<file path="config.mk">
export PLATFORM = ihp-sg13g2
export DESIGN_NAME = alu_arbiter
export DESIGN_NICKNAME = d
export VERILOG_FILES = /design/src/rtl/alu_pkg.sv /design/src/rtl/rr_arb2.sv /design/src/rtl/alu_arbiter.sv
export SDC_FILE = /design/constraint.sdc
export NUM_CORES = 1
export LEC_CHECK = 0
export BUFFER_PORTS_ARGS = -buffer_cell sg13g2_buf_2
export CORE_MARGIN = 20
export CORE_UTILIZATION = 49
export DETAILED_ROUTE_END_ITERATION = 10
export GPL_ROUTABILITY_DRIVEN = 0
export GPL_TIMING_DRIVEN = 1
export PLACE_DENSITY = 0.91
export SKIP_CTS_REPAIR_TIMING = 1
export SLEW_MARGIN = 20
export SYNTH_ARGS = -nofsm -noshare
export SYNTH_HDL_FRONTEND = slang
export SYNTH_SLANG_ARGS = --single-unit
</file>
<file path="constraint.sdc">
create_clock -name clk -period 1.1 [get_ports clk]
set_input_delay 0.11 -clock clk [delete_from_list [all_inputs] [get_ports clk]]
set_output_delay 0.11 -clock clk [all_outputs]
set_load 0.1 [all_outputs]
</file>
<file path="src/rtl/alu_pkg.sv">
// Shared definitions for the ALU arbiter: op codes, flag bit positions and FSM states.
package alu_pkg;

  localparam int unsigned OP_W   = 4;
  localparam int unsigned FLAG_W = 4;

  localparam logic [OP_W-1:0] OP_ADD = 4'b0000;
  localparam logic [OP_W-1:0] OP_SUB = 4'b0001;
  localparam logic [OP_W-1:0] OP_MUL = 4'b0010;
  localparam logic [OP_W-1:0] OP_DIV = 4'b0011;
  localparam logic [OP_W-1:0] OP_AND = 4'b0100;
  localparam logic [OP_W-1:0] OP_OR  = 4'b0101;
  localparam logic [OP_W-1:0] OP_XOR = 4'b0110;
  localparam logic [OP_W-1:0] OP_NOT = 4'b0111;
  localparam logic [OP_W-1:0] OP_SHL = 4'b1000;
  localparam logic [OP_W-1:0] OP_SHR = 4'b1001;
  localparam logic [OP_W-1:0] OP_CMP = 4'b1010;
  localparam logic [OP_W-1:0] OP_MAX = OP_CMP;

  localparam int unsigned FLAG_NEG = 3;
  localparam int unsigned FLAG_Z   = 2;
  localparam int unsigned FLAG_O   = 1;
  localparam int unsigned FLAG_CA  = 0;

  typedef enum logic [1:0] {
    ST_IDLE = 2'd0,
    ST_EXEC = 2'd1,
    ST_RESP = 2'd2
  } state_t;

  function automatic logic op_legal(input logic [OP_W-1:0] op);
    return op <= OP_MAX;
  endfunction

endpackage

</file>
<file path="src/rtl/rr_arb2.sv">
// Two-way round-robin grant; after an advancing grant the pointer moves to the other port.
module rr_arb2 (
  input  logic [1:0] i_req,
  input  logic       i_prio,
  input  logic       i_advance,
  output logic [1:0] o_grant_c,
  output logic       o_prio_c
);

  always_comb begin
    o_grant_c = i_req;
    o_prio_c  = i_prio;
    if (i_req == 2'b11) begin
      o_grant_c = i_prio ? 2'b10 : 2'b01;
    end
    if (i_advance && (|o_grant_c)) begin
      o_prio_c = o_grant_c[0];
    end
  end

endmodule

</file>
<file path="src/rtl/alu_arbiter.sv">
// Shares one external combinational ALU between two requesters with round-robin grant
// and a registered result/flag response returned to the winning port.
module alu_arbiter
  import alu_pkg::*;
#(
  parameter int unsigned N = 5
) (
  input  logic              clk,
  input  logic              rst,
  input  logic              p0_req_valid,
  input  logic              p1_req_valid,
  output logic              p0_req_ready,
  output logic              p1_req_ready,
  input  logic [OP_W-1:0]   p0_req_op,
  input  logic [OP_W-1:0]   p1_req_op,
  input  logic [N-1:0]      p0_req_a,
  input  logic [N-1:0]      p0_req_b,
  input  logic [N-1:0]      p1_req_a,
  input  logic [N-1:0]      p1_req_b,
  output logic              p0_rsp_valid,
  output logic              p1_rsp_valid,
  input  logic              p0_rsp_ready,
  input  logic              p1_rsp_ready,
  output logic [N-1:0]      rsp_result,
  output logic [FLAG_W-1:0] rsp_flags,
  output logic              rsp_err,
  output logic [OP_W-1:0]   alu_sel,
  output logic [N-1:0]      alu_a,
  output logic [N-1:0]      alu_b,
  input  logic [N-1:0]      alu_result,
  input  logic              alu_neg,
  input  logic              alu_z,
  input  logic              alu_o,
  input  logic              alu_ca
);

  state_t            r_state;
  state_t            w_state_nxt;
  logic              r_prio;
  logic              w_prio_nxt;
  logic [1:0]        w_req;
  logic [1:0]        w_grant;
  logic              w_advance;
  logic              w_owner_rsp_ready;
  logic [1:0]        r_rsp_valid;
  logic [1:0]        w_rsp_valid_nxt;
  logic              r_owner;
  logic              r_illegal;
  logic [OP_W-1:0]   r_sel;
  logic [N-1:0]      r_a;
  logic [N-1:0]      r_b;
  logic [N-1:0]      r_result;
  logic [FLAG_W-1:0] r_flags;
  logic              r_err;
  logic [OP_W-1:0]   w_op;
  logic [N-1:0]      w_a;
  logic [N-1:0]      w_b;

  assign w_req = {p1_req_valid, p0_req_valid};

  rr_arb2 u_rr_arb2 (
    .i_req     (w_req),
    .i_prio    (r_prio),
    .i_advance (w_advance),
    .o_grant_c (w_grant),
    .o_prio_c  (w_prio_nxt)
  );

  assign w_op = w_grant[1] ? p1_req_op : p0_req_op;
  assign w_a  = w_grant[1] ? p1_req_a  : p0_req_a;
  assign w_b  = w_grant[1] ? p1_req_b  : p0_req_b;

  assign w_owner_rsp_ready = r_owner ? p1_rsp_ready : p0_rsp_ready;

  // Next-state and handshake decode
  always_comb begin
    w_state_nxt     = r_state;
    w_advance       = 1'b0;
    w_rsp_valid_nxt = r_rsp_valid;
    unique case (r_state)
      ST_IDLE: begin
        if (|w_req) begin
          w_advance   = 1'b1;
          w_state_nxt = ST_EXEC;
        end
      end
      ST_EXEC: begin
        w_state_nxt     = ST_RESP;
        w_rsp_valid_nxt = r_owner ? 2'b10 : 2'b01;
      end
      ST_RESP: begin
        if (w_owner_rsp_ready) begin
          w_state_nxt     = ST_IDLE;
          w_rsp_valid_nxt = 2'b00;
        end
      end
      default: begin
        w_state_nxt     = ST_IDLE;
        w_rsp_valid_nxt = 2'b00;
      end
    endcase
  end

  // Acceptance is visible in the same cycle but suppressed while reset is held
  assign p0_req_ready = w_advance & w_grant[0] & ~rst;
  assign p1_req_ready = w_advance & w_grant[1] & ~rst;

  always_ff @(posedge clk or posedge rst) begin
    if (rst) begin
      r_state     <= ST_IDLE;
      r_prio      <= 1'b0;
      r_rsp_valid <= 2'b00;
      r_owner     <= 1'b0;
      r_illegal   <= 1'b0;
      r_sel       <= '0;
      r_a         <= '0;
      r_b         <= '0;
      r_result    <= '0;
      r_flags     <= '0;
      r_err       <= 1'b0;
    end else begin
      r_state     <= w_state_nxt;
      r_prio      <= w_prio_nxt;
      r_rsp_valid <= w_rsp_valid_nxt;
      if (w_advance) begin
        r_owner   <= w_grant[1];
        r_illegal <= ~op_legal(w_op);
        r_sel     <= op_legal(w_op) ? w_op : OP_ADD;
        r_a       <= w_a;
        r_b       <= w_b;
      end
      // Illegal ops still run the ALU on op 0 but their outcome is discarded
      if (r_state == ST_EXEC) begin
        r_result <= r_illegal ? '0 : alu_result;
        r_flags  <= r_illegal ? '0 : {alu_neg, alu_z, alu_o, alu_ca};
        r_err    <= r_illegal;
      end
    end
  end

  assign p0_rsp_valid = r_rsp_valid[0];
  assign p1_rsp_valid = r_rsp_valid[1];
  assign rsp_result   = r_result;
  assign rsp_flags    = r_flags;
  assign rsp_err      = r_err;
  assign alu_sel      = r_sel;
  assign alu_a        = r_a;
  assign alu_b        = r_b;

endmodule
</file>
==> results of run 1 <==
==> kinds of logic after synthesis <==
| kind of cell | Yosys count | synth area share |
|---|---|---|
| flip-flops | 31 | 0.5359 |
| AO/OA/AOI/OAI | 29 | 0.1024 |
| multiplexers | 23 | 0.1504 |
| AND/OR/NAND/NOR | 51 | 0.1652 |
| buffers and inverters | 11 | 0.04609 |
==> per-stage QoR <==
stage	power [W]	worst slack (ps)
3_3_place_gp	0.005430	154.8
5_1_grt	0.006311	5.257
2_1_floorplan	0.004837	-43.33
4_1_cts	0.006053	-40.60
6_report	0.006050	63.28
3_5_place_dp	0.005491	84.42
==> power breakdown <==
part / internal, W / total (W) / switching (W)
Combinational: 0.000861 / 0.00302 / 0.00216
Clock: 0.000301 / 0.000559 / 0.000258
Sequential: 0.00227 / 0.00247 / 0.000198
Total: 0.00343 / 0.00605 / 0.00262
==> sequential cells by signal, summed over array words and instances, names as in the netlist <==
signal	flops
alu_a	5
alu_b	5
alu_sel	4
r_illegal	1
r_owner	1
r_prio	1
r_rsp_valid	2
r_state	2
rsp_err	1
rsp_flags	4
rsp_result	5
==> worst max-delay path: stages, from the launching register on <==
cell and delay [ps]:
dfrbpq_1 200, nand2b_2 170, nand2_2 90, buf_8 90
buf_8 80, mux2_2 170, mux2_1 110
==> routing by layer <==
layer	part of all wire	up-vias	track usage	routed length (um)
Metal3	0.48	32	0.1167	3072
Metal4	0.024	0	0	153
Metal1	-	723	-	-
Metal2	0.50	604	0.1562	3169
Metal5	0	-	0	0
==> worst min-delay path by stage <==
stage                        startpoint       endpoint  slack, ps  cells past startpoint
final                           alu_neg   rsp_flags[3]         70                      3
after global routing              alu_z   rsp_flags[2]         50                      3
after CTS                        alu_ca   rsp_flags[0]         60                      3
after detailed placement   rsp_flags[2]   rsp_flags[2]        280                      2
after global placement    rsp_result[4]  rsp_result[4]        270                      2
after floorplan                  alu_ca   rsp_flags[0]        220                      2
==> area by class of cell <==
type                    instances  area (um^2)
fillers                       246         1687
flip-flops and latches         31         1519
multi-input cells             103         1198
repair buffers                 89        867.3
clock buffers                   9        130.6
inverters                       5        39.92
clock inverters                 1        5.443
==> cells in the final DEF (no fill, tap or decap), types with 2 or more instances in the layout <==
cell type / Yosys / routed
buf_2: 0 / 70
dfrbpq_1: 31 / 31
o21ai_1: 20 / 20
mux2_1: 18 / 18
buf_1: 3 / 14
nand2b_1: 13 / 13
nand2_1: 13 / 13
buf_4: 0 / 10
mux2_2: 5 / 5
nand3_1: 4 / 4
nand4_1: 4 / 4
and2_1: 4 / 4
nor2_1: 4 / 3
a21o_1: 3 / 3
a21oi_1: 3 / 3
inv_1: 3 / 3
a221oi_1: 3 / 3
buf_8: 3 / 3
nand2b_2: 2 / 2
inv_4: 2 / 2
==> summary.txt, run 1 <==
Critical path
  • Worst-path fanout max: 8
  • Crit path launch: r_prio
  • Register-to-Register Setup Slack: 60 ps
  • Timing endpoint of the critical path: alu_b[0]
  • Worst Setup Path Type: flop to flop
  • Worst endpoint required time: 1200 ps
  • R2r worst-path depth: 6
  • Reg-to-reg endpoint: alu_b[0]
  • Startpoint types: flop
  • Sort of element at the end of the critical path: flop
  • Reg-to-reg critical path startpoint: r_prio
  • Arr. time, crit path: 1140 ps

Clock network
  • Htree depth: 3
  • Source-to-sink clock delay at the later pin of the worst-skew pair: 220 ps
  • Cell at the root of the clock tree: buf_4
  • Clock input transition at the sequential cells of the worst setup and hold paths: 40 ps
  • CTS tree: done
  • Total clock buffers created by CTS: 9
  • # clock sinks: 31
  • CTS Buffer Depth: 2

Global routing
  • Wire length of the first global-routing pass: 9.799 mm
  • Vias in the first global route: 1476
  • Number of antenna violations at the first check in global routing: 0
  • Congestion Overflow GR: 0
  • Maximum number of pins on one net before global-route repair: 9
  • GR Util All Layers: 0.06714

Logic synthesis
  • Post-synth top area cell: dfrbpq_1
  • Most common cell in the netlist: dfrbpq_1
  • Yosys synthesis warning count: 1
  • Syn nets: 188
  • Proportion of netlist area held by the largest area contributor: 0.5359
  • Number of distinct standard cells referenced by the synthesized netlist: 25
  • Cells after synthesis: 145
  • Most numerous cell types in the synthesized netlist: dfrbpq_1, o21ai_1, mux2_1
  • Post-synth design cell area: 2834 um^2
  • Most area-consuming cells after synthesis: dfrbpq_1, mux2_1, o21ai_1, nand2b_1, mux2_2
  • Synth Register Bits: 31
  • Most used flip-flop cell after synthesis: dfrbpq_1
  • Sequential element share of the synthesized area: 0.5359
  • Average instance area after synthesis: 19.55 um^2

Floorplan
  • Core box area: 5447 um^2
  • Starting Density: 0.5203
  • Number of tap cells added at floorplan: 0
  • Horizontal extent of the die: 116.1 um
  • Chip Height: 116.1 um
  • Cell row count: 19
  • Die Area: 13470 um^2
  • Top-Level Pins: 71

Place
  • # port buffers: 70
  • Cell Count Post-Placement: 225
  • Total cell area at the placement stage: 3567 um^2
  • Estimated wirelength of the detail-placed design: 5.247 mm

Timing
  • Number of max-fanout violations in the final report: 0
  • Headroom to the max-slew limit: 0.9101
  • Total negative slack: 0 ps
  • Upper clock frequency limit: 964.6 MHz
  • Worst-Margin Slew: 225.3 ps
  • Worst clock skew on the final layout: 4.552 ps
  • Final period util: 0.9425
  • Final Max Slew Viols: 0
  • Setup-violating endpoint count in the final report: 0
  • Final Critical Period: 1037 ps
  • Worst slack on hold paths: 67.86 ps
  • RSZ-0062 raised after global routing: no
  • Hold Fails Final Rpt: 0

Hold path
  • Hold Crit Class: primary input to flop

Run status
  • Status: finished clean

Final layout
  • Post-layout instance count excluding filler cells: 238
  • Proportion of layout cells with a drive suffix above 1: 0.4160
  • Post-route standard cell area excluding fillers: 3759 um^2
  • Number of inserted diodes: 0
  • Final nets: 282
  • Layout Area Growth over Synthesis: 32.65%
  • Layout Utilization: 0.6902

Route
  • Pre-antenna DRT Iters: 4
  • Drt wl/cell: 26.87 um
  • Drt total wl: 6.395 mm
  • Ratio of routed vias to standard cells: 5.710
  • Final antenna-violating net count: 0
  • Count of vias placed by the detailed router: 1359
  • 1st-iter DRT viols: 50
  • DRC violation count after routing: 0

Power
  • Peak supply drop: 0.01174 V
  • Cell Pwr Density: 1609 nW/um^2
  • Leakage power: 137.5 nW

Flow run
  • Max-capacitance violation count: 0
(Power assumes the default switching activity.)
==> inputs of run 2 (changes only) <==
==> constraint.sdc (replaced) <==
create_clock -name clk -period 1.1 [get_ports clk]
set_input_delay 0.165 -clock clk [delete_from_list [all_inputs] [get_ports clk]]
set_output_delay 0.165 -clock clk [all_outputs]
set_load 0.1 [all_outputs]
==> run 2 against run 1 <==
  * Critical path type is now flop to primary output
  * Setup slack worse by 33 ps
  * Sequential share of layout area down 0.30 points
  * Highest routed layer unchanged
  * Critical endpoint is now p1_req_ready
  * Sequential cell count unchanged
  * Largest cell class unchanged
  * First-iteration DRC count is 12% lower
==> summary.txt, run 2 (synthesized netlist as in run 1, its figures left out) <==
Final layout
  • Post-route standard cell area excluding fillers: 3801 um^2 (+1.1%)
  • Layout Utilization: 0.6979 (+0.007661)
  • Number of inserted diodes: 0 (unchanged)
  • Final nets: 287 (+1.8%)
  • Post-layout instance count excluding filler cells: 243 (+2.1%)
  • Most common cell after layout, fill and taps aside: buf_2
  • Proportion of layout cells with a drive suffix above 1: 0.4156 (about the same)
  • Most frequent cells in the layout: buf_2, dfrbpq_1, o21ai_1, buf_1, mux2_1
  • Layout Area Growth over Synthesis: 34.12%

Hold path
  • Hold Startpoint: alu_result[4]
  • Hold Crit Class: primary input to flop
  • Worst hold endpoint: rsp_result[4]
  • Min-Delay Path Depth: 3 (unchanged)

Critical path
  • R2r worst-path depth: 6 (unchanged)
  • Worst-path cell chain: nand2b_2, nand2_2, nor3_2, buf_16
  • Sort of element at the end of the critical path: primary output
  • Register-to-Register Setup Slack: 80 ps (+20 ps)
  • Number of buffers and inverters on the critical path: 1 (-1)
  • CP max stage delay: 210 ps (about the same)
  • Worst-path fanout max: 4 (-4)
  • Reg-to-reg critical path startpoint: r_prio
  • Arr. time, crit path: 900 ps (-240 ps)
  • Worst Setup Path Type: flop to primary output
  • Cell type of the slowest stage on the worst timing path: dfrbpq_2
  • Cell type group with the largest total delay on the critical path: simple AND/OR/NAND/NOR gates
  • Worst endpoint required time: 940 ps (-260 ps)
  • Reg-to-reg endpoint: alu_a[1]
  • Startpoint types: flop

Route
  • Final antenna-violating net count: 0 (unchanged)
  • Drt total wl: 6.090 mm (-4.8%)
  • Ratio of routed vias to standard cells: 5.560 (-2.6%)
  • DRC violation count after routing: 0 (unchanged)
  • Count of vias placed by the detailed router: 1351 (-0.59%)
  • Drt wl/cell: 25.06 um (-6.7%)
  • Pre-antenna DRT Iters: 4 (unchanged)
  • 1st-iter DRT viols: 44 (-12%)

Power
  • Peak supply drop: 0.009652 V (-18%)
  • Leakage power: 134.3 nW (-2.3%)
  • Cell Pwr Density: 1591 nW/um^2 (-1.2%)

Timing
  • Hold Fails Final Rpt: 0 (unchanged)
  • Setup-violating endpoint count in the final report: 0 (unchanged)
  • Worst-Margin Slew: 224.6 ps (-0.7396 ps)
  • Upper clock frequency limit: 935.1 MHz (-3.1%)
  • Headroom to the max-slew limit: 0.9104 (about the same)
  • Total negative slack: 0 ps (unchanged)
  • Number of max-fanout violations in the final report: 0 (unchanged)
  • Final Max Slew Viols: 0 (unchanged)
  • RSZ-0062 raised after global routing: yes
  • Final Critical Period: 1069 ps (+32.68 ps)
  • Final period util: 0.9722 (+0.02971)
  • Worst clock skew on the final layout: 2.778 ps (-1.774 ps)
  • Worst slack on hold paths: 128.7 ps (+60.85 ps)

Clock network
  • Total clock buffers created by CTS: 9 (unchanged)
  • Cell at the root of the clock tree: buf_4
  • Htree depth: 3 (unchanged)
  • Source-to-sink clock delay at the later pin of the worst-skew pair: 210 ps (about the same)
  • CTS tree: done
  • # clock sinks: 31 (unchanged)
  • Clock input transition at the sequential cells of the worst setup and hold paths: 40 ps (about the same)
  • CTS Buffer Depth: 2 (unchanged)

Place
  • # port buffers: 70 (unchanged)
  • Estimated wirelength of the detail-placed design: 4.974 mm (-5.2%)
  • Total cell area at the placement stage: 3596 um^2 (+0.81%)
  • Cell Count Post-Placement: 225 (unchanged)

Floorplan
  • Top-Level Pins: 71 (unchanged)
  • Die Area: 13470 um^2 (unchanged)
  • Number of tap cells added at floorplan: 0 (unchanged)
  • Cell row count: 19 (unchanged)
  • Chip Height: 116.1 um (unchanged)
  • Starting Density: 0.5203 (unchanged)
  • Horizontal extent of the die: 116.1 um (unchanged)
  • Core box area: 5447 um^2 (unchanged)

Global routing
  • Maximum number of pins on one net before global-route repair: 9 (unchanged)
  • Vias in the first global route: 1415 (-4.1%)
  • Congestion Overflow GR: 0 (unchanged)
  • GR Util All Layers: 0.06338 (-0.003755)
  • Wire length of the first global-routing pass: 9.302 mm (-5.1%)
  • Number of antenna violations at the first check in global routing: 0 (unchanged)

Run status
  • Status: finished clean

Flow run
  • Max-capacitance violation count: 0 (unchanged)
==> run 2: cell types whose count changed in the layout (fill, tap and decap cells not counted) <==
| cell | delta |
|---|---|
| buf_4 | -1 |
| buf_2 | +1 |
| dfrbpq_1 | -3 |
| buf_8 | -2 |
| buf_16 | +1 |
| buf_1 | +6 |
| dfrbpq_2 | +3 |
==> run 2: how the worst max path moves through the flow <==
stage / start / to / slack, ps / depth (start not counted)
5_1_grt: r_prio / p1_req_ready / -30 / 4
3_5_place_dp: r_prio / alu_a[1] / 80 / 5
2_1_floorplan: r_prio / p1_req_ready / -100 / 4
3_3_place_gp: r_prio / alu_b[0] / 120 / 5
4_1_cts: r_prio / p1_req_ready / -120 / 4
6_report: r_prio / p1_req_ready / 30 / 4
==> run 2: layer usage <==
metal	share of wire	up-vias	track usage	wire length, um
Metal1	-	735	-	-
Metal2	0.49	595	0.1436	2997
Metal3	0.50	21	0.1130	3027
Metal4	0.011	0	0	65
Metal5	0	-	0	0
==> run 2: power by group <==
part           switching (W)  internal, W
Combinational        0.00216     0.000873
Clock               0.000247     0.000301
Sequential          0.000184      0.00228
==> run 2: worst register-to-register path: cells and delay by family (launching register included) <==
kind | cells | stage delay (ps)
mux | 2 | 280
buf+inv | 2 | 240
flops | 1 | 200
simple gates | 2 | 190
==> run 2: layout make-up <==
cell class | count | area (um^2)
fill | 248 | 1646
sequential | 31 | 1524
timing repair buffer | 94 | 903.6
multi-input combinational | 103 | 1198
clock buffer | 9 | 130.6
clock inverter | 1 | 5.443
inverter | 5 | 39.92
==> run 2: through the flow <==
step / worst slack (ps) / power, W
2_1_floorplan: -98.33 / 0.004837
6_report: 30.60 / 0.006046
3_5_place_dp: 83.64 / 0.005477
3_3_place_gp: 123.3 / 0.005439
5_1_grt: -28.17 / 0.006303
4_1_cts: -120.0 / 0.006029
==> inputs of run 3 (changes only) <==
Settings changed: ABC_AREA set to 1, CORE_MARGIN 20 to 30, CORE_UTILIZATION 49 to 38, PLACE_DENSITY 0.91 to 0.76.
==> run 3 against run 2 <==
  * The run now ends with negative setup slack unresolved
  * Critical endpoint unchanged
  * Power is 4.9% lower
  * Non-clock buffer count unchanged
  * Global-route usage down 1.8 points
  * Utilization decreased by 14 points
  * Sequential power fell by 2%
  * Worst hold slack worse by 7.7 ps
  * Via count is 2.8% higher
  * Design area is 4.1% lower
  * Clock power increased by 2%
  * Sequential cell count unchanged
==> summary.txt, run 3 <==
Global routing
  • Maximum number of pins on one net before global-route repair: 9 (unchanged)
  • Congestion Overflow GR: 0 (unchanged)
  • Vias in the first global route: 1429 (+0.99%)
  • GR Util All Layers: 0.04514 (-0.01825)
  • Wire length of the first global-routing pass: 9.468 mm (+1.8%)
  • Number of antenna violations at the first check in global routing: 0 (unchanged)

Route
  • Drt wl/cell: 25.49 um (+1.7%)
  • Count of vias placed by the detailed router: 1389 (+2.8%)
  • Total length of routed Metal4 wires: 146 um (+120%)
  • Routed Metal2 length: 4.214 mm (+41%)
  • Pre-antenna DRT Iters: 5 (+1)
  • Amount of wire on Metal3 after detailed routing: 2.522 mm (-17%)
  • 1st-iter DRT viols: 51 (+16%)
  • Final antenna-violating net count: 0 (unchanged)
  • Drt total wl: 6.883 mm (+13%)
  • DRC violation count after routing: 0 (unchanged)
  • Ratio of routed vias to standard cells: 5.144 (-7.5%)

Timing
  • Final period util: 1.006 (+0.03361)
  • Final Critical Period: 1106 ps (+36.97 ps)
  • RSZ-0062 raised after global routing: yes
  • Setup-violating endpoint count in the final report: 1 (+1)
  • Hold Fails Final Rpt: 0 (unchanged)
  • Upper clock frequency limit: 903.9 MHz (-3.3%)
  • Worst clock skew on the final layout: 6.789 ps (+4.011 ps)
  • Final Max Slew Viols: 0 (unchanged)
  • Worst slack on hold paths: 121.0 ps (-7.663 ps)
  • Headroom to the max-slew limit: 0.9087 (-0.001765)
  • Worst-Margin Slew: 229.0 ps (+4.425 ps)
  • Number of max-fanout violations in the final report: 0 (unchanged)
  • Total negative slack: -6.367 ps (-6.367 ps)
  • Fin worst setup slack: -6.367 ps (-36.97 ps)

Logic synthesis
  • Most used flip-flop cell after synthesis: dfrbpq_1
  • Most common cell in the netlist: nand2_1
  • Syn nets: 214 (+14%)
  • Synth Register Bits: 31 (unchanged)
  • Proportion of netlist area held by the largest area contributor: 0.5769 (+0.04107)
  • Post-synth design cell area: 2633 um^2 (-7.1%)
  • Yosys synthesis warning count: 1 (unchanged)
  • Most numerous cell types in the synthesized netlist: nand2_1, dfrbpq_1, inv_1
  • Cells after synthesis: 171 (+18%)
  • Most area-consuming cells after synthesis: dfrbpq_1, nand2_1, inv_1, a21oi_1, o21ai_1
  • Sequential element share of the synthesized area: 0.5769 (+0.04107)
  • Average instance area after synthesis: 15.40 um^2 (-21%)
  • Number of distinct standard cells referenced by the synthesized netlist: 19 (-24%)
  • Post-synth top area cell: dfrbpq_1

Critical path
  • Worst Setup Path Type: flop to primary output
  • CP max stage delay: 190 ps (-20 ps)
  • Startpoint types: flop
  • Cell mode on critical path: inv_2
  • Cell type group with the largest total delay on the critical path: buffers and inverters
  • Worst-path fanout max: 4 (unchanged)
  • Cell type of the slowest stage on the worst timing path: dfrbpq_2
  • Number of buffers and inverters on the critical path: 3 (+2)
  • Worst endpoint required time: 940 ps (about the same)
  • Sort of element at the end of the critical path: primary output
  • Worst-path cell chain: nor2_2, inv_2, a21oi_2, inv_2, nor3_2, buf_16
  • Arr. time, crit path: 940 ps (+40 ps)

Place
  • # port buffers: 70 (unchanged)
  • Placement Setup Slack: 84.75 ps (+1.111 ps)
  • Estimated wirelength of the detail-placed design: 5.660 mm (+14%)
  • Total cell area at the placement stage: 3447 um^2 (-4.1%)

Final layout
  • Most frequent cells in the layout: buf_2, nand2_1, inv_1, dfrbpq_1, buf_1
  • Post-route standard cell area excluding fillers: 3645 um^2 (-4.1%)
  • Layout Area Growth over Synthesis: 38.46%
  • Number of inserted diodes: 0 (unchanged)
  • Filler cell count in the final layout: 372 (+50%)
  • Area of all sequential standard cells: 1522 um^2 (-0.12%)
  • Combined area of the multi-input logic cells: 898.1 um^2 (-25%)
  • Most common cell after layout, fill and taps aside: buf_2
  • Proportion of layout cells with a drive suffix above 1: 0.3481 (-0.06749)
  • Final nets: 314 (+9.4%)

Flow run
  • Max-capacitance violation count: 0 (unchanged)

Clock network
  • Total clock buffers created by CTS: 9 (unchanged)
  • Cell at the root of the clock tree: buf_4
  • Source-to-sink clock delay at the later pin of the worst-skew pair: 220 ps (about the same)
  • Clock input transition at the sequential cells of the worst setup and hold paths: 40 ps (about the same)
  • CTS Buffer Depth: 2 (unchanged)
  • CTS tree: done
  • Htree depth: 3 (unchanged)
  • # clock sinks: 31 (unchanged)

Floorplan
  • Die Area: 20520 um^2 (+52%)
  • Horizontal extent of the die: 143.2 um (+23%)
  • Starting Density: 0.4017 (-0.1186)
  • Top-Level Pins: 71 (unchanged)
  • Core box area: 6554 um^2 (+20%)
  • Number of tap cells added at floorplan: 0 (unchanged)
  • Chip Height: 143.2 um (+23%)
  • Cell row count: 21 (+2)

Power
  • Peak supply drop: 0.009981 V (+3.4%)
  • Tot Pwr: 0.005749 W (-4.9%)
  • Cell Pwr Density: 1577 nW/um^2 (-0.85%)
  • Leakage power: 203.2 nW (+51%)

Run status
  • Status: complete, but fails checks
  • Failing checks: negative setup slack

Hold path
  • Hold Crit Class: primary input to flop
-- run 3: cell types whose count changed in the layout (fill, tap and decap cells not counted), sizes merged, moves of 10 or more --
| cell | previous run | this run |
|---|---|---|
| nand2b | 15 | 3 |
| nand2 | 14 | 43 |
| mux2 | 23 | 0 |
| inv | 6 | 34 |
| a21oi | 3 | 17 |
| a22oi | 0 | 10 |
-- run 3: final cells by class --
class | count | share of cell area
Inverter | 33 | 0.05077
Sequential cell | 31 | 0.4176
Timing Repair Buffer | 94 | 0.2479
Clock buffer | 9 | 0.03584
Multi-Input combinational cell | 102 | 0.2464
Clock inverter | 1 | 0.001493
-- run 3: metrics by stage --
step	utilization	instances
after floorplan	-	171
after global placement	0.5260	253
after detailed placement	0.5260	253
after CTS	0.5468	263
after global routing	0.5562	270
final	0.5562	270
-- run 3: power by group --
part | switching [W] | internal (W)
logic | 0.00214 | 0.000638
clock network | 0.000259 | 0.000301
registers | 0.000159 | 0.00225
total | 0.00256 | 0.00319
-- run 3: worst paths after layout --
| kind | to | slack, ps | startpoint | cells past startpoint |
|---|---|---|---|---|
| min in group asynchronous | r_state[1] | 310 | rst | 2 |
| max in group asynchronous | rsp_flags[2] | 500 | rst | 3 |
| hold reg to reg | r_rsp_valid[1] | 290 | r_rsp_valid[1] | 2 |
| setup / recovery | p1_req_ready | -6 | r_state[1] | 6 |
| hold / removal | alu_a[0] | 120 | p1_req_a[0] | 3 |
| setup reg to reg | alu_sel[0] | 70 | r_prio | 9 |
-- run 3: worst reg2reg max path, delay by kind of cell (launching register included) --
kind	cells	stage delay (ps)
and+or+nand+nor	6	420
DFF	1	200
buffers and inverters	2	160
AOI/OAI and AO/OA	1	150
-- run 3: per-layer routing --
| layer | up-vias | share of wire | global-route usage |
|---|---|---|---|
| Metal1 | 772 | - | - |
| Metal2 | 589 | 0.61 | 0.1218 |
| Metal3 | 28 | 0.37 | 0.06516 |
| Metal4 | 0 | 0.021 | 0 |
| Metal5 | - | 0 | 0 |
-- run 3: cells by family (layout without fill, tap and decap cells) --
| group | count (synthesis) | after routing | share of synthesized area |
|---|---|---|---|
| AO/OA/AOI/OAI | 42 | 42 | 0.1549 |
| flip-flops | 31 | 31 | 0.5769 |
| AND/OR/NAND/NOR | 60 | 60 | 0.1806 |
| buffers and inverters | 38 | 137 | 0.08754 |
